[config.mk]
export PLATFORM = asap7
export DESIGN_NAME = xgri_mc
export DESIGN_NICKNAME = d
export VERILOG_FILES = /design/src/rtl/xgri_mc_pkg.sv /design/src/rtl/xgri_mc_fifo.sv /design/src/rtl/xgri_mc.sv
export SDC_FILE = /design/constraint.sdc
export NUM_CORES = 1
export LEC_CHECK = 0
export BUFFER_PORTS_ARGS = -buffer_cell BUFx2_ASAP7_75t_R
export CELL_PAD_IN_SITES_DETAIL_PLACEMENT = 1
export CELL_PAD_IN_SITES_GLOBAL_PLACEMENT = 1
export CORE_AREA = 1 1 38.4 38.6
export CORNER = BC
export CTS_BUF_LIST = BUFx8_ASAP7_75t_R
export CTS_CLUSTER_DIAMETER = 15
export CTS_CLUSTER_SIZE = 16
export DETAILED_ROUTE_END_ITERATION = 7
export DIE_AREA = 0 0 39.4 39.6
export GPL_TIMING_DRIVEN = 0
export HOLD_SLACK_MARGIN = 15.0
export PLACE_DENSITY_LB_ADDON = 0.1
export SYNTH_ARGS = -nofsm -noshare
export SYNTH_HDL_FRONTEND = slang
export SYNTH_HIERARCHICAL = 1
export SYNTH_MINIMUM_KEEP_SIZE = 0
export SYNTH_SLANG_ARGS = --single-unit
[constraint.sdc]
# times in ps, capacitances in fF
create_clock -name clk_sys -period 307 [get_ports clk_sys]
set_input_delay 30.7 -clock clk_sys [delete_from_list [all_inputs] [get_ports clk_sys]]
set_output_delay 30.7 -clock clk_sys [all_outputs]
set_load 1 [all_outputs]
[src/rtl/xgri_mc_pkg.sv]
// xgri_mc_pkg: register field encodings and status/control bit positions for xgri_mc
package xgri_mc_pkg;
  localparam logic [1:0] FLD_STATUS = 2'd0;
  localparam logic [1:0] FLD_ADDR = 2'd1;
  localparam logic [1:0] FLD_DATA = 2'd2;
  localparam logic [1:0] FLD_STRIDE = 2'd3;
  localparam int ST_EMPTY = 0;
  localparam int ST_FULL = 1;
  localparam int ST_OVF = 2;
  localparam int ST_RUNS = 4;
  localparam int ST_LEVEL = 8;
  localparam int CTL_FLUSH = 15;
endpackage

[src/rtl/xgri_mc_fifo.sv]
// xgri_mc_fifo: first-word fall-through FIFO with flush; level port exists only with XGRI_MC_LEVEL_EN
module xgri_mc_fifo #(
  parameter int W = 16,
  parameter int DEPTH = 16
) (
  input  logic         clk_sys,
  input  logic         rst,
  input  logic         push,
  input  logic         pop,
  input  logic         flush,
  input  logic [W-1:0] din,
  output logic [W-1:0] dout,
  output logic         full,
  output logic         empty
`ifdef XGRI_MC_LEVEL_EN
  ,
  output logic [$clog2(DEPTH):0] level
`endif
);
  localparam int AB = $clog2(DEPTH);
  logic [W-1:0] mem [DEPTH];
  logic [AB:0] wp_q, wp_d, rp_q, rp_d;
  logic pop_ok, push_ok;
  // pointers carry one wrap bit so full and empty need no separate counter
  always_comb begin
    empty = wp_q == rp_q;
    full = (wp_q ^ rp_q) == {1'b1, {AB{1'b0}}};
    pop_ok = pop & ~empty;
    push_ok = push & ~flush & (~full | pop_ok);
    wp_d = flush ? '0 : wp_q + {{AB{1'b0}}, push_ok};
    rp_d = flush ? '0 : rp_q + {{AB{1'b0}}, pop_ok};
    dout = empty ? '0 : mem[rp_q[AB-1:0]];
  end
`ifdef XGRI_MC_LEVEL_EN
  assign level = wp_q - rp_q;
`endif
  always_ff @(posedge clk_sys or posedge rst)
    if (rst) begin
      wp_q <= '0;
      rp_q <= '0;
    end else begin
      wp_q <= wp_d;
      rp_q <= rp_d;
    end
  always_ff @(posedge clk_sys)
    if (push_ok) mem[wp_q[AB-1:0]] <= din;
endmodule

[src/rtl/xgri_mc.sv]
// xgri_mc: CH-channel CPU-to-XGMM write interface with FIFOs, auto-stepping addresses and flush.
// Build option XGRI_MC_LEVEL_EN reports FIFO occupancy in status[15:8].
module xgri_mc
  import xgri_mc_pkg::*;
#(
  parameter int CH = 2,
  parameter int AW = 13,
  parameter int DEPTH = 16,
  parameter int RUNS_DEF = 4,
  parameter int STRIDE_DEF = 1
) (
  input  logic             clk_sys,
  input  logic             rst,
  input  logic             ri_en,
  input  logic             ri_wren,
  input  logic             ri_ren,
  input  logic [3:0]       ri_addr,
  input  logic [15:0]      from_cpu,
  output logic [15:0]      to_cpu,
  output logic [CH-1:0]    ch_full,
  output logic [CH-1:0]    ch_empty,
  input  logic [CH-1:0]    ch_pop,
  output logic [16*CH-1:0] ch_data,
  output logic [AW*CH-1:0] ch_addr
);
  logic wr, rd;
  logic [1:0] sel, fld;
  logic [3:0][15:0] rd_word;
  logic [15:0] to_cpu_q, to_cpu_d;
  assign wr = ri_en & ri_wren;
  assign rd = ri_en & ri_ren;
  assign sel = ri_addr[3:2];
  assign fld = ri_addr[1:0];
  for (genvar c = 0; c < 4; c++) begin : g_ch
    if (c < CH) begin : g_on
      logic hit, flush, push, run_end, step, clr, full, empty;
      logic [AW-1:0] addr_q, addr_d, stride_q, stride_d;
      logic [3:0] runs_q, runs_d, cnt_q, cnt_d;
      logic ovf_q, ovf_d, prev_q, prev_d;
      logic [15:0] head, status;
      logic [7:0] lvl8;
`ifdef XGRI_MC_LEVEL_EN
      logic [$clog2(DEPTH):0] level;
      logic [8:0] lvl9;
      assign lvl9 = 9'(level);
      assign lvl8 = lvl9[8] ? 8'hff : lvl9[7:0];
`else
      assign lvl8 = '0;
`endif
      xgri_mc_fifo #(.W(16), .DEPTH(DEPTH)) u_fifo (
        .clk_sys(clk_sys),
        .rst(rst),
        .push(push),
        .pop(ch_pop[c]),
        .flush(flush),
        .din(from_cpu),
        .dout(head),
        .full(full),
        .empty(empty)
`ifdef XGRI_MC_LEVEL_EN
        ,
        .level(level)
`endif
      );
      // step decision uses the counter before any empty-clear in the same cycle
      always_comb begin
        hit = sel == 2'(c);
        flush = wr & hit & (fld == FLD_STATUS) & from_cpu[CTL_FLUSH];
        push = wr & hit & (fld == FLD_DATA);
        clr = rd & hit & (fld == FLD_STATUS);
        run_end = prev_q & ~ch_pop[c];
        step = run_end & (cnt_q == runs_q);
        prev_d = ch_pop[c];
        cnt_d = (flush | empty) ? '0 : run_end ? (step ? '0 : cnt_q + 4'd1) : cnt_q;
        addr_d = (wr & hit & (fld == FLD_ADDR)) ? from_cpu[AW-1:0] : step ? addr_q + stride_q : addr_q;
        stride_d = (wr & hit & (fld == FLD_STRIDE)) ? from_cpu[AW-1:0] : stride_q;
        runs_d = (wr & hit & (fld == FLD_STATUS)) ? from_cpu[3:0] : runs_q;
        ovf_d = flush ? 1'b0 : (push & full & ~ch_pop[c]) ? 1'b1 : clr ? 1'b0 : ovf_q;
        status = '0;
        status[ST_EMPTY] = empty;
        status[ST_FULL] = full;
        status[ST_OVF] = ovf_q;
        status[ST_RUNS +: 4] = runs_q;
        status[ST_LEVEL +: 8] = lvl8;
      end
      assign rd_word[c] = fld == FLD_STATUS ? status :
                          fld == FLD_ADDR   ? 16'(addr_q) :
                          fld == FLD_STRIDE ? 16'(stride_q) : 16'h0;
      assign ch_full[c] = full;
      assign ch_empty[c] = empty;
      assign ch_data[16*c +: 16] = head;
      assign ch_addr[AW*c +: AW] = addr_q;
      always_ff @(posedge clk_sys or posedge rst)
        if (rst) begin
          addr_q <= '0;
          stride_q <= AW'(STRIDE_DEF);
          runs_q <= 4'(RUNS_DEF - 1);
          cnt_q <= '0;
          ovf_q <= 1'b0;
          prev_q <= 1'b0;
        end else begin
          addr_q <= addr_d;
          stride_q <= stride_d;
          runs_q <= runs_d;
          cnt_q <= cnt_d;
          ovf_q <= ovf_d;
          prev_q <= prev_d;
        end
    end else begin : g_off
      assign rd_word[c] = 16'h0;
    end
  end
  assign to_cpu_d = ri_en ? (ri_ren ? rd_word[sel] : 16'h0) : to_cpu_q;
  assign to_cpu = to_cpu_q;
  always_ff @(posedge clk_sys or posedge rst)
    if (rst) to_cpu_q <= '0;
    else to_cpu_q <= to_cpu_d;
endmodule

==> flow_summary.rst, run 1 <==
.. list-table::
   :header-rows: 1

   * - Metric
     - Value
   * - Outcome
     - finished, violations left
   * - Violations in the final reports
     - negative setup slack
   * - Most instantiated flip-flop cell in the synthesis netlist
     - DFFHQNx1_ASAP7_75t_R
   * - Maximum resistive drop on vdd
     - 6.87 mV
   * - Placed cell count
     - 4,079
   * - FFs w/ async S/R, synth
     - 0.170
   * - Core outline area
     - 0.00139 mm2
   * - Max Clock Freq
     - 3060 MHz
   * - PnR worst setup slack
     - -19.6 ps
   * - Clock root buffer
     - BUFx8_ASAP7_75t_R
   * - Number of standard cells after synthesis
     - 3,528
   * - Worst endpoint required time
     - 276 ps
   * - Die Area
     - 0.00156 mm2
   * - Final instance area
     - 508 um2
   * - Multi-input gate area
     - 233 um2
   * - Area taken by flip-flops and latches
     - 189 um2
   * - Worst max-slew margin expressed relative to the limit
     - 0.575
   * - Vias in the first global route
     - ~30,000
   * - Final GP Congestion
     - about 0.6
   * - Clock tree buffer depth
     - 3
   * - Routed WL
     - 15,400 um
   * - Leakage power of the design
     - about 340 nW
   * - Number of max-capacitance violations reported
     - 0
   * - Register bit total from synthesis
     - 617
   * - I/O pins
     - around 110
   * - Share of Yosys cell area claimed by the top area cell type
     - 0.326
   * - Path category of the worst min-delay check
     - primary input to register
   * - Drt pass-1 iters
     - 5
   * - Initial core utilization
     - 0.329
   * - # clock sinks
     - roughly 600
   * - Synth Warn #
     - 34
   * - Number of DRC violations after detailed routing
     - 0
   * - # setup viols final
     - 32
   * - Setup CP Type
     - register to primary output
   * - Largest cells by area after synthesis
     - DFFHQNx1_ASAP7_75t_R 33%, NAND2x1_ASAP7_75t_R 13%, OA21x2_ASAP7_75t_R 11%, DFFASRHQNx1_ASAP7_75t_R 8.7%, OA211x2_ASAP7_75t_R 6.1%
   * - Filler cell count in the final layout
     - 8,151
   * - Mapped cell area
     - around 460 um2
   * - Clock tree from TritonCTS
     - built
   * - Cell family with most CP delay
     - compound AO/OA/AOI/OAI gates
   * - Antenna cells
     - 0
   * - Starting DRC count in detailed routing
     - just over 700
   * - Final number of max-transition violations
     - 0
   * - Distinct cell type count of the synthesized netlist
     - 52
   * - Data arrival, critical path
     - 296 ps
   * - Die outline width
     - 39.4 um
   * - Worst Max-Slew Pin Slew
     - 136 ps
   * - Average via count per standard cell
     - between 8 and 9
   * - Global-route wire length before repair
     - 21,100 um
   * - CTS clock-pin slew for the worst setup and hold paths
     - 16 ps
   * - Max H-tree Level
     - 2
   * - Detail Placement HPWL
     - between 10,000 and 15,000 um
   * - Buf+Inv Stages, Crit Path
     - 4
   * - Worst-Skew Late Latency
     - 73 ps
   * - Number of buffers added on ports
     - 99
   * - Area growth syn-to-layout
     - 10.9%
   * - Final global-route overflow total
     - 0
   * - Fraction of final layout cells with drive strength greater than 1
     - 0.413
   * - Crit path max-delay cell type
     - DFFASRHQNx1_ASAP7_75t_R
   * - Final clock period utilization by the worst path
     - 1.06
   * - Antenna violation net count after detailed routing
     - 0
   * - Yosys top cell by area
     - DFFHQNx1_ASAP7_75t_R
   * - Area of placed instances
     - ~480 um2
   * - Vias after detailed routing
     - 34,926
   * - Vertical extent of the die
     - just under 40 um
   * - List of cells traversed by the critical path
     - BUFx6f, BUFx12f, BUFx6f, NAND2x1, OA211x2, OR3x1, OA21x2, OA211x2, BUFx3
   * - Maximum number of pins on one net before global-route repair
     - 39
   * - Min Clock Period, post-route
     - 327 ps
   * - Setup total negative slack
     - -428 ps
   * - Count leader, synth
     - NAND2x1_ASAP7_75t_R
   * - Unrepaired setup endpoints after global routing
     - true
   * - Proportion of synthesized chip area in sequential cells
     - 0.413
   * - Post-detailed-route wirelength per cell
     - 3.62 um
   * - Endpoint class of the critical path
     - primary output
   * - Power per unit of standard cell area
     - 22,400 mW/mm2
   * - Nets
     - about 3,900
   * - Global-route usage over all layers
     - 0.114
   * - Row count
     - 138
   * - Mean instance size in the synthesized netlist
     - 0.130 um2
   * - Post-route non-filler standard cell count
     - 4,247
   * - Peak per-stage delay on the critical path
     - 50 ps
   * - Startpoint class of the critical path
     - register
   * - Leading post-synthesis cells by instance count
     - 695 x NAND2x1_ASAP7_75t_R, 512 x DFFHQNx1_ASAP7_75t_R, 504 x OA21x2_ASAP7_75t_R
   * - Maximum clock skew at final layout
     - 6.78 ps
   * - Clock buffers created by TritonCTS
     - 44
   * - Number of endpoints with negative hold slack in the final report
     - 0
   * - Critical path peak fanout
     - 7
==> stage by stage <==
step	worst slack [ps]	total power, mW	utilization	hold slack [ps]
finish	-19.6	11.4	0.365	20.1
global route	-32.8	11.7	0.365	17.4
CTS	-26.0	11.3	0.363	15.8
detailed placement	-38.6	9.07	0.345	40.1
global placement	-55.0	9.07	0.345	40.1
floorplan	9.44	7.85	-	20.7
==> placed cells by master (no fill, tap or decap), types with 6 or more instances in the layout <==
master and count:
OR2x2_ASAP7_75t_R 41, AO21x1_ASAP7_75t_R 181, BUFx4f_ASAP7_75t_R 22, AND3x1_ASAP7_75t_R 121, OR4x1_ASAP7_75t_R 42, INVx3_ASAP7_75t_R 7, AND2x2_ASAP7_75t_R 71, AO21x2_ASAP7_75t_R 18
OA211x2_ASAP7_75t_R 241, BUFx12f_ASAP7_75t_R 22, OR5x1_ASAP7_75t_R 19, MAJx2_ASAP7_75t_R 21, NOR2x1_ASAP7_75t_R 17, BUFx6f_ASAP7_75t_R 52, BUFx8_ASAP7_75t_R 44, AOI21x1_ASAP7_75t_R 10
XNOR2x1_ASAP7_75t_R 6, NAND2x1_ASAP7_75t_R 685, INVx1_ASAP7_75t_R 325, TIEHIx1_ASAP7_75t_R 105, BUFx3_ASAP7_75t_R 90, OR3x1_ASAP7_75t_R 69, NAND2x2_ASAP7_75t_R 13, AND2x4_ASAP7_75t_R 7
OA33x2_ASAP7_75t_R 16, XNOR2x2_ASAP7_75t_R 40, AOI22x1_ASAP7_75t_R 6, DFFHQNx1_ASAP7_75t_R 512, BUFx2_ASAP7_75t_R 316, OA21x2_ASAP7_75t_R 504, AO222x2_ASAP7_75t_R 14, XOR2x2_ASAP7_75t_R 26
AO32x1_ASAP7_75t_R 12, DFFASRHQNx1_ASAP7_75t_R 105, AO22x2_ASAP7_75t_R 6, OAI21x1_ASAP7_75t_R 32, AO221x1_ASAP7_75t_R 7, AND4x1_ASAP7_75t_R 11, AO211x2_ASAP7_75t_R 12, AO22x1_ASAP7_75t_R 10
==> final cells by class <==
class | instances | share of cell area
Sequential cell | 617 | 0.372
Inverter | 326 | 0.0286
Multi-Input combinational cell | 2288 | 0.459
Clock buffer | 44 | 0.0152
Tap cell | 346 | 0.0199
Timing Repair inverter | 1 | 0.000172
Clock inverter | 13 | 0.00195
Tie cell | 108 | 0.00930
Timing Repair Buffer | 211 | 0.0365
Buffer | 293 | 0.0570
==> final timing paths <==
kind                       slack [ps]                                startpoint                                        to  cells after the start
setup / recovery                  -20     g_ch[1].g_on.u_fifo/rp_q[0]$_DFF_PP0_                               ch_data[23]                      9
hold / removal                     20                               from_cpu[8]      g_ch[1].g_on.stride_q[8]$_DFFE_PP0P_                      3
setup reg to reg                   19     g_ch[1].g_on.u_fifo/rp_q[3]$_DFF_PP0_  g_ch[1].g_on.u_fifo/mem[11][9]$_DFFE_PP_                      7
hold reg to reg                    44  g_ch[1].g_on.u_fifo/mem[10][9]$_DFFE_PP_  g_ch[1].g_on.u_fifo/mem[10][9]$_DFFE_PP_                      2
max in group asynchronous         202                                       rst        g_ch[1].g_on.runs_q[1]$_DFFE_PP1P_                      7
min in group asynchronous          29                                       rst     g_ch[0].g_on.u_fifo/rp_q[1]$_DFF_PP0_                      7
==> flip-flops by register name, summed over array words and instances, names as in the netlist <==
register / cells
g_ch.g_on.ovf_q: 2
g_ch.g_on.prev_q: 2
to_cpu: 13
g_ch.g_on.u_fifo/rp_q: 10
g_ch.g_on.cnt_q: 8
g_ch.g_on.addr_q: 26
g_ch.g_on.u_fifo/mem: 512
g_ch.g_on.u_fifo/wp_q: 10
g_ch.g_on.stride_q: 26
g_ch.g_on.runs_q: 8
==> per-layer routing <==
layer,vias to the layer above,share of wire,global-route usage,wire (um)
M1,12471,-,-,-
M2,20720,0.45,0.296,6990
M3,1548,0.47,0.225,7180
M4,181,0.063,0.0202,977
M5,4,0.016,0.0133,244
M6,2,0,0,0
M7,-,0,0,0
==> power by group <==
part | total [mW] | leakage (nW) | switching [mW] | internal [mW]
logic | 5.94 | 257 | 2.85 | 3.08
clock network | 1.70 | 7.14 | 1.03 | 0.666
registers | 3.75 | 80.6 | 0.276 | 3.48
==> tightest hold or removal path, stage by stage <==
cell and delay [ps]:
BUFx2_ASAP7_75t_R 10, BUFx2_ASAP7_75t_R 31, OA21x2_ASAP7_75t_R 27
==> cells by family after synthesis <==
kind of cell | count (synthesis) | share of synthesized area
AO/OA/AOI/OAI | 1085 | 0.257
XOR/XNOR | 73 | 0.0258
adder cells (fa/ha/maj) | 24 | 0.00722
buffers and inverters | 619 | 0.0804
flip-flops | 617 | 0.413
other | 4 | 0.000382
AND/OR/NAND/NOR | 1106 | 0.216
==> timing repair <==
item	in CTS	in global routing
pin swaps	45	32
hold buffers	68	0
resized for setup	248	55
setup buffers	22	9
cloned	10	3
hold endpoints to repair	199	0
endpoints found under the setup margin	35	35
Power figures use the tool's default switching activity.
==> run 2: changes to the inputs <==
--- a/config.mk
+++ b/config.mk
@@ -5,16 +5,17 @@
 export SDC_FILE = /design/constraint.sdc
 export NUM_CORES = 1
 export LEC_CHECK = 0
+export ABC_AREA = 1
 export BUFFER_PORTS_ARGS = -buffer_cell BUFx2_ASAP7_75t_R
 export CELL_PAD_IN_SITES_DETAIL_PLACEMENT = 1
 export CELL_PAD_IN_SITES_GLOBAL_PLACEMENT = 1
-export CORE_AREA = 1 1 38.4 38.6
+export CORE_AREA = 1 1 43.6 43.8
 export CORNER = BC
 export CTS_BUF_LIST = BUFx8_ASAP7_75t_R
 export CTS_CLUSTER_DIAMETER = 15
 export CTS_CLUSTER_SIZE = 16
 export DETAILED_ROUTE_END_ITERATION = 7
-export DIE_AREA = 0 0 39.4 39.6
+export DIE_AREA = 0 0 44.6 44.8
 export GPL_TIMING_DRIVEN = 0
 export HOLD_SLACK_MARGIN = 15.0
 export PLACE_DENSITY_LB_ADDON = 0.1
==> flow_summary.rst, run 2 <==
.. list-table::
   :header-rows: 1

   * - Metric
     - Value
   * - Outcome
     - finished, violations left
   * - Violations in the final reports
     - negative setup slack
   * - Post-detailed-route wirelength per cell
     - 3.71 um (+2.4%)
   * - Filler cell count in the final layout
     - 10,474 (+28%)
   * - Die Area
     - 0.00200 mm2 (+28%)
   * - Worst setup startpoint
     - g_ch[1].g_on.u_fifo/rp_q[0]$_DFF_PP0_
   * - Hold Path Cell Cnt
     - 5 (+2)
   * - Fraction of final layout cells with drive strength greater than 1
     - 0.253 (-0.160)
   * - Switching fraction of total power
     - 0.448 (+0.0824)
   * - Worst reg2reg endpoint
     - g_ch[0].g_on.u_fifo/mem[5][3]$_DFFE_PP_
   * - Yosys top cell by area
     - DFFHQNx1_ASAP7_75t_R
   * - I/O pins
     - 105 (unchanged)
   * - Antenna cells
     - 0 (unchanged)
   * - R2r startpoint
     - g_ch[0].g_on.u_fifo/rp_q[1]$_DFF_PP0_
   * - Number of endpoints with negative hold slack in the final report
     - 0 (unchanged)
   * - Last element of the critical path
     - ch_data[24]
   * - Most frequent cells in the layout
     - 778 x AO21x1_ASAP7_75t_R, 640 x INVx1_ASAP7_75t_R, 549 x OAI21x1_ASAP7_75t_R
   * - Clock share of power
     - 0.128 (-0.021)
   * - Leakage power of the design
     - 415 nW (+20%)
   * - Clock tree from TritonCTS
     - built
   * - Maximum number of pins on one net before global-route repair
     - 37 (-5.1%)
   * - Largest cells by area after synthesis
     - DFFHQNx1_ASAP7_75t_R 25%, NAND3x1_ASAP7_75t_R 13%, AO21x1_ASAP7_75t_R 12%, OAI21x1_ASAP7_75t_R 11%, NAND2x2_ASAP7_75t_R 7.8%
   * - Flop pwr share
     - 0.273 (-0.056)
   * - Routed WL
     - 19,900 um (+30%)
   * - Multi-input gate area
     - 335 um2 (+44%)
   * - Worst-Skew Late Latency
     - 78 ps (+5 ps)
   * - Synth Warn #
     - 34 (unchanged)
   * - Power consumption
     - 14.0 mW (+22%)
   * - Area taken by flip-flops and latches
     - 189 um2 (unchanged)
   * - Detail Placement HPWL
     - 14,400 um (+36%)
   * - Mapped cell area
     - 594 um2 (+30%)
   * - Post-placement worst setup slack
     - -76.5 ps (-37.9 ps)
   * - Die outline width
     - 44.6 um (+13%)
   * - Average via count per standard cell
     - 7.90 (-3.9%)
   * - Power per unit of standard cell area
     - 21,400 mW/mm2 (-4.7%)
   * - Proportion of synthesized chip area in sequential cells
     - 0.318 (-0.0943)
   * - Number of standard cells after synthesis
     - 4,514 (+28%)
   * - Vias in the first global route
     - 37,335 (+25%)
   * - Worst R2R Setup Slack
     - 17 ps (-2 ps)
   * - Leading post-synthesis cells by instance count
     - 801 x AO21x1_ASAP7_75t_R, 635 x INVx1_ASAP7_75t_R, 549 x OAI21x1_ASAP7_75t_R
   * - Register bit total from synthesis
     - 617 (unchanged)
   * - Vertical extent of the die
     - 44.8 um (+13%)
   * - Drt pass-1 iters
     - 4 (-1)
   * - Unrepaired setup endpoints after global routing
     - true
   * - Nets
     - 4,995 (+27%)
   * - Number of max-capacitance violations reported
     - 0 (unchanged)
   * - Antenna violation net count after detailed routing
     - 0 (unchanged)
   * - Worst Max-Slew Pin Slew
     - 132 ps (-3.52 ps)
   * - Most instantiated flip-flop cell in the synthesis netlist
     - DFFHQNx1_ASAP7_75t_R
   * - Final instance area
     - 653 um2 (+28%)
   * - Total M4 wirelength after detailed routing
     - 1070 um (+9.6%)
   * - Final global-route overflow total
     - 0 (unchanged)
   * - Cell Int Power
     - 7.70 mW (+6.6%)
   * - Final GP Congestion
     - 0.618 (+4.4%)
   * - Initial core utilization
     - 0.327 (-0.00190)
   * - Number of buffers added on ports
     - 98 (-1.0%)
   * - Min Clock Period, post-route
     - 331 ps (+4.45 ps)
   * - Area of placed instances
     - 618 um2 (+29%)
   * - Startpoint class of the critical path
     - register
   * - Maximum clock skew at final layout
     - 8.54 ps (+1.76 ps)
   * - Share of Yosys cell area claimed by the top area cell type
     - 0.251 (-0.0745)
   * - Global-route usage over all layers
     - 0.116 (+0.00211)
   * - Clock root buffer
     - BUFx8_ASAP7_75t_R
   * - # setup viols final
     - 32 (unchanged)
   * - CTS clock-pin slew for the worst setup and hold paths
     - 17 ps (about the same)
   * - Final clock period utilization by the worst path
     - 1.08 (+0.0145)
   * - Detail Route M3 WL
     - 9990 um (+39%)
   * - Net load switching power
     - 6.25 mW (+50%)
   * - Count leader, synth
     - AO21x1_ASAP7_75t_R
   * - PnR worst setup slack
     - -24.1 ps (-4.45 ps)
   * - Worst max-slew margin expressed relative to the limit
     - 0.586 (+0.0110)
   * - Row count
     - 158 (+14%)
   * - Area growth syn-to-layout
     - 9.90%
   * - Max Clock Freq
     - 3020 MHz (-1.3%)
   * - Maximum resistive drop on vdd
     - 7.02 mV (+2.2%)
   * - FFs w/ async S/R, synth
     - 0.170 (unchanged)
   * - Max H-tree Level
     - 2 (unchanged)
   * - Mean instance size in the synthesized netlist
     - 0.132 um2 (+1.3%)
   * - Critical path peak fanout
     - 10 (+3)
   * - Endpoint class of the critical path
     - primary output
   * - Path category of the worst min-delay check
     - primary input to register
   * - Distinct cell type count of the synthesized netlist
     - 43 (-17%)
   * - Share of the core filled with cells
     - 0.359 (-0.00528)
   * - Worst endpoint required time
     - 276 ps (about the same)
   * - Data arrival, critical path
     - 300 ps (+4 ps)
   * - Setup CP Type
     - register to primary output
   * - Combinational group share of total power
     - 0.598 (+0.077)
   * - # clock sinks
     - 617 (unchanged)
   * - Max FFs per register
     - 512 (unchanged)
   * - Most common cell after layout, fill and taps aside
     - AO21x1_ASAP7_75t_R
   * - Sum of routed wire segments on M2
     - 8620 um (+23%)
   * - Final number of max-transition violations
     - 0 (unchanged)
   * - Clock tree buffer depth
     - 3 (unchanged)
   * - Reg2reg path depth
     - 12 (+5)
   * - Starting DRC count in detailed routing
     - 651 (-8.7%)
   * - Number of DRC violations after detailed routing
     - 0 (unchanged)
   * - Vias after detailed routing
     - 42,491 (+22%)
   * - Global-route wire length before repair
     - 27,100 um (+29%)
   * - Core outline area
     - 0.00182 mm2 (+30%)
   * - Clock buffers created by TritonCTS
     - 45 (+2.3%)
-- run 2: cell types whose count changed in the layout (fill, tap and decap cells not counted), sizes merged, moves of 136 or more --
cell,change
INV,+317
BUF,+206
OA21,-489
NAND2,-136
AO21,+602
NAND3,+501
OAI21,+517
OA211,-241
-- run 2: how the worst min path moves through the flow --
stage                                                          end  slack, ps         from
after floorplan                      g_ch[0].g_on.prev_q$_DFF_PP0_         21    ch_pop[0]
after global placement               g_ch[1].g_on.prev_q$_DFF_PP0_         38    ch_pop[1]
after detailed placement             g_ch[1].g_on.prev_q$_DFF_PP0_         38    ch_pop[1]
after CTS                 g_ch[0].g_on.u_fifo/mem[13][0]$_DFFE_PP_         15  from_cpu[0]
after global routing       g_ch[0].g_on.u_fifo/mem[3][0]$_DFFE_PP_         22  from_cpu[0]
final                     g_ch[0].g_on.u_fifo/mem[13][0]$_DFFE_PP_         26  from_cpu[0]
-- run 2: area by class of cell --
type                    count  share of cell area
inverters                 639              0.0434
repair buffers            303              0.0399
clock inverters            18             0.00206
flip-flops and latches    617               0.290
well taps                 396              0.0177
multi-input cells        2846               0.513
tie cells                 108             0.00724
clock buffers              45              0.0121
plain buffers             406              0.0744
-- run 2: through the flow --
step,hold slack [ps],instances,setup TNS [ps]
6_report,26.0,5378,-529
3_5_place_dp,38.4,5114,-26139
4_1_cts,15.3,5336,-790
5_1_grt,21.6,5378,-963
3_3_place_gp,38.3,5112,-26626
2_1_floorplan,20.7,4618,0
-- run 2: cells by family after synthesis --
family	synth area share
buffers and inverters	0.118
AO/OA/AOI/OAI	0.253
XOR/XNOR	0.0192
adder cells (fa/ha/maj)	0.000909
other	0.000295
flip-flops	0.318
AND/OR/NAND/NOR	0.291
-- run 2: worst max-delay path: stages, from the launching register on --
cell	delay (ps)
DFFASRHQNx1_ASAP7_75t_R	49
BUFx3_ASAP7_75t_R	18
INVx3_ASAP7_75t_R	7
BUFx6f_ASAP7_75t_R	16
BUFx4f_ASAP7_75t_R	20
AO21x1_ASAP7_75t_R	18
AO21x1_ASAP7_75t_R	17
AO21x2_ASAP7_75t_R	22
AO21x2_ASAP7_75t_R	22
AOI21x1_ASAP7_75t_R	10
BUFx2_ASAP7_75t_R	16
-- run 2: power groups by stage --
stage	Combinational, mW	Clock, mW	Sequential [mW]
5_1_grt	8.63	1.92	3.83
2_1_floorplan	5.86	0	3.88
6_report	8.35	1.79	3.81
4_1_cts	8.20	1.83	3.82
3_5_place_dp	7.46	0	3.93
3_3_place_gp	7.46	0	3.93
-- run 2: what timing repair did --
item                                   CTS  global route
setup endpoints to repair               34           228
setup buffers                           20            39
hold buffers                           128             0
gates cloned                            12             5
resized for setup                      259            41
endpoints found under the hold margin  320             0
pin swaps                               45            47
-- run 2: per-layer routing --
layer  vias up  share of wire  global-route usage
M7           -              0                   0
M6           0              0                   0
M5           0          0.013              0.0120
M4         197          0.054              0.0172
M3        1539           0.50               0.245
M2       25371           0.43               0.285
M1       15384              -                   -
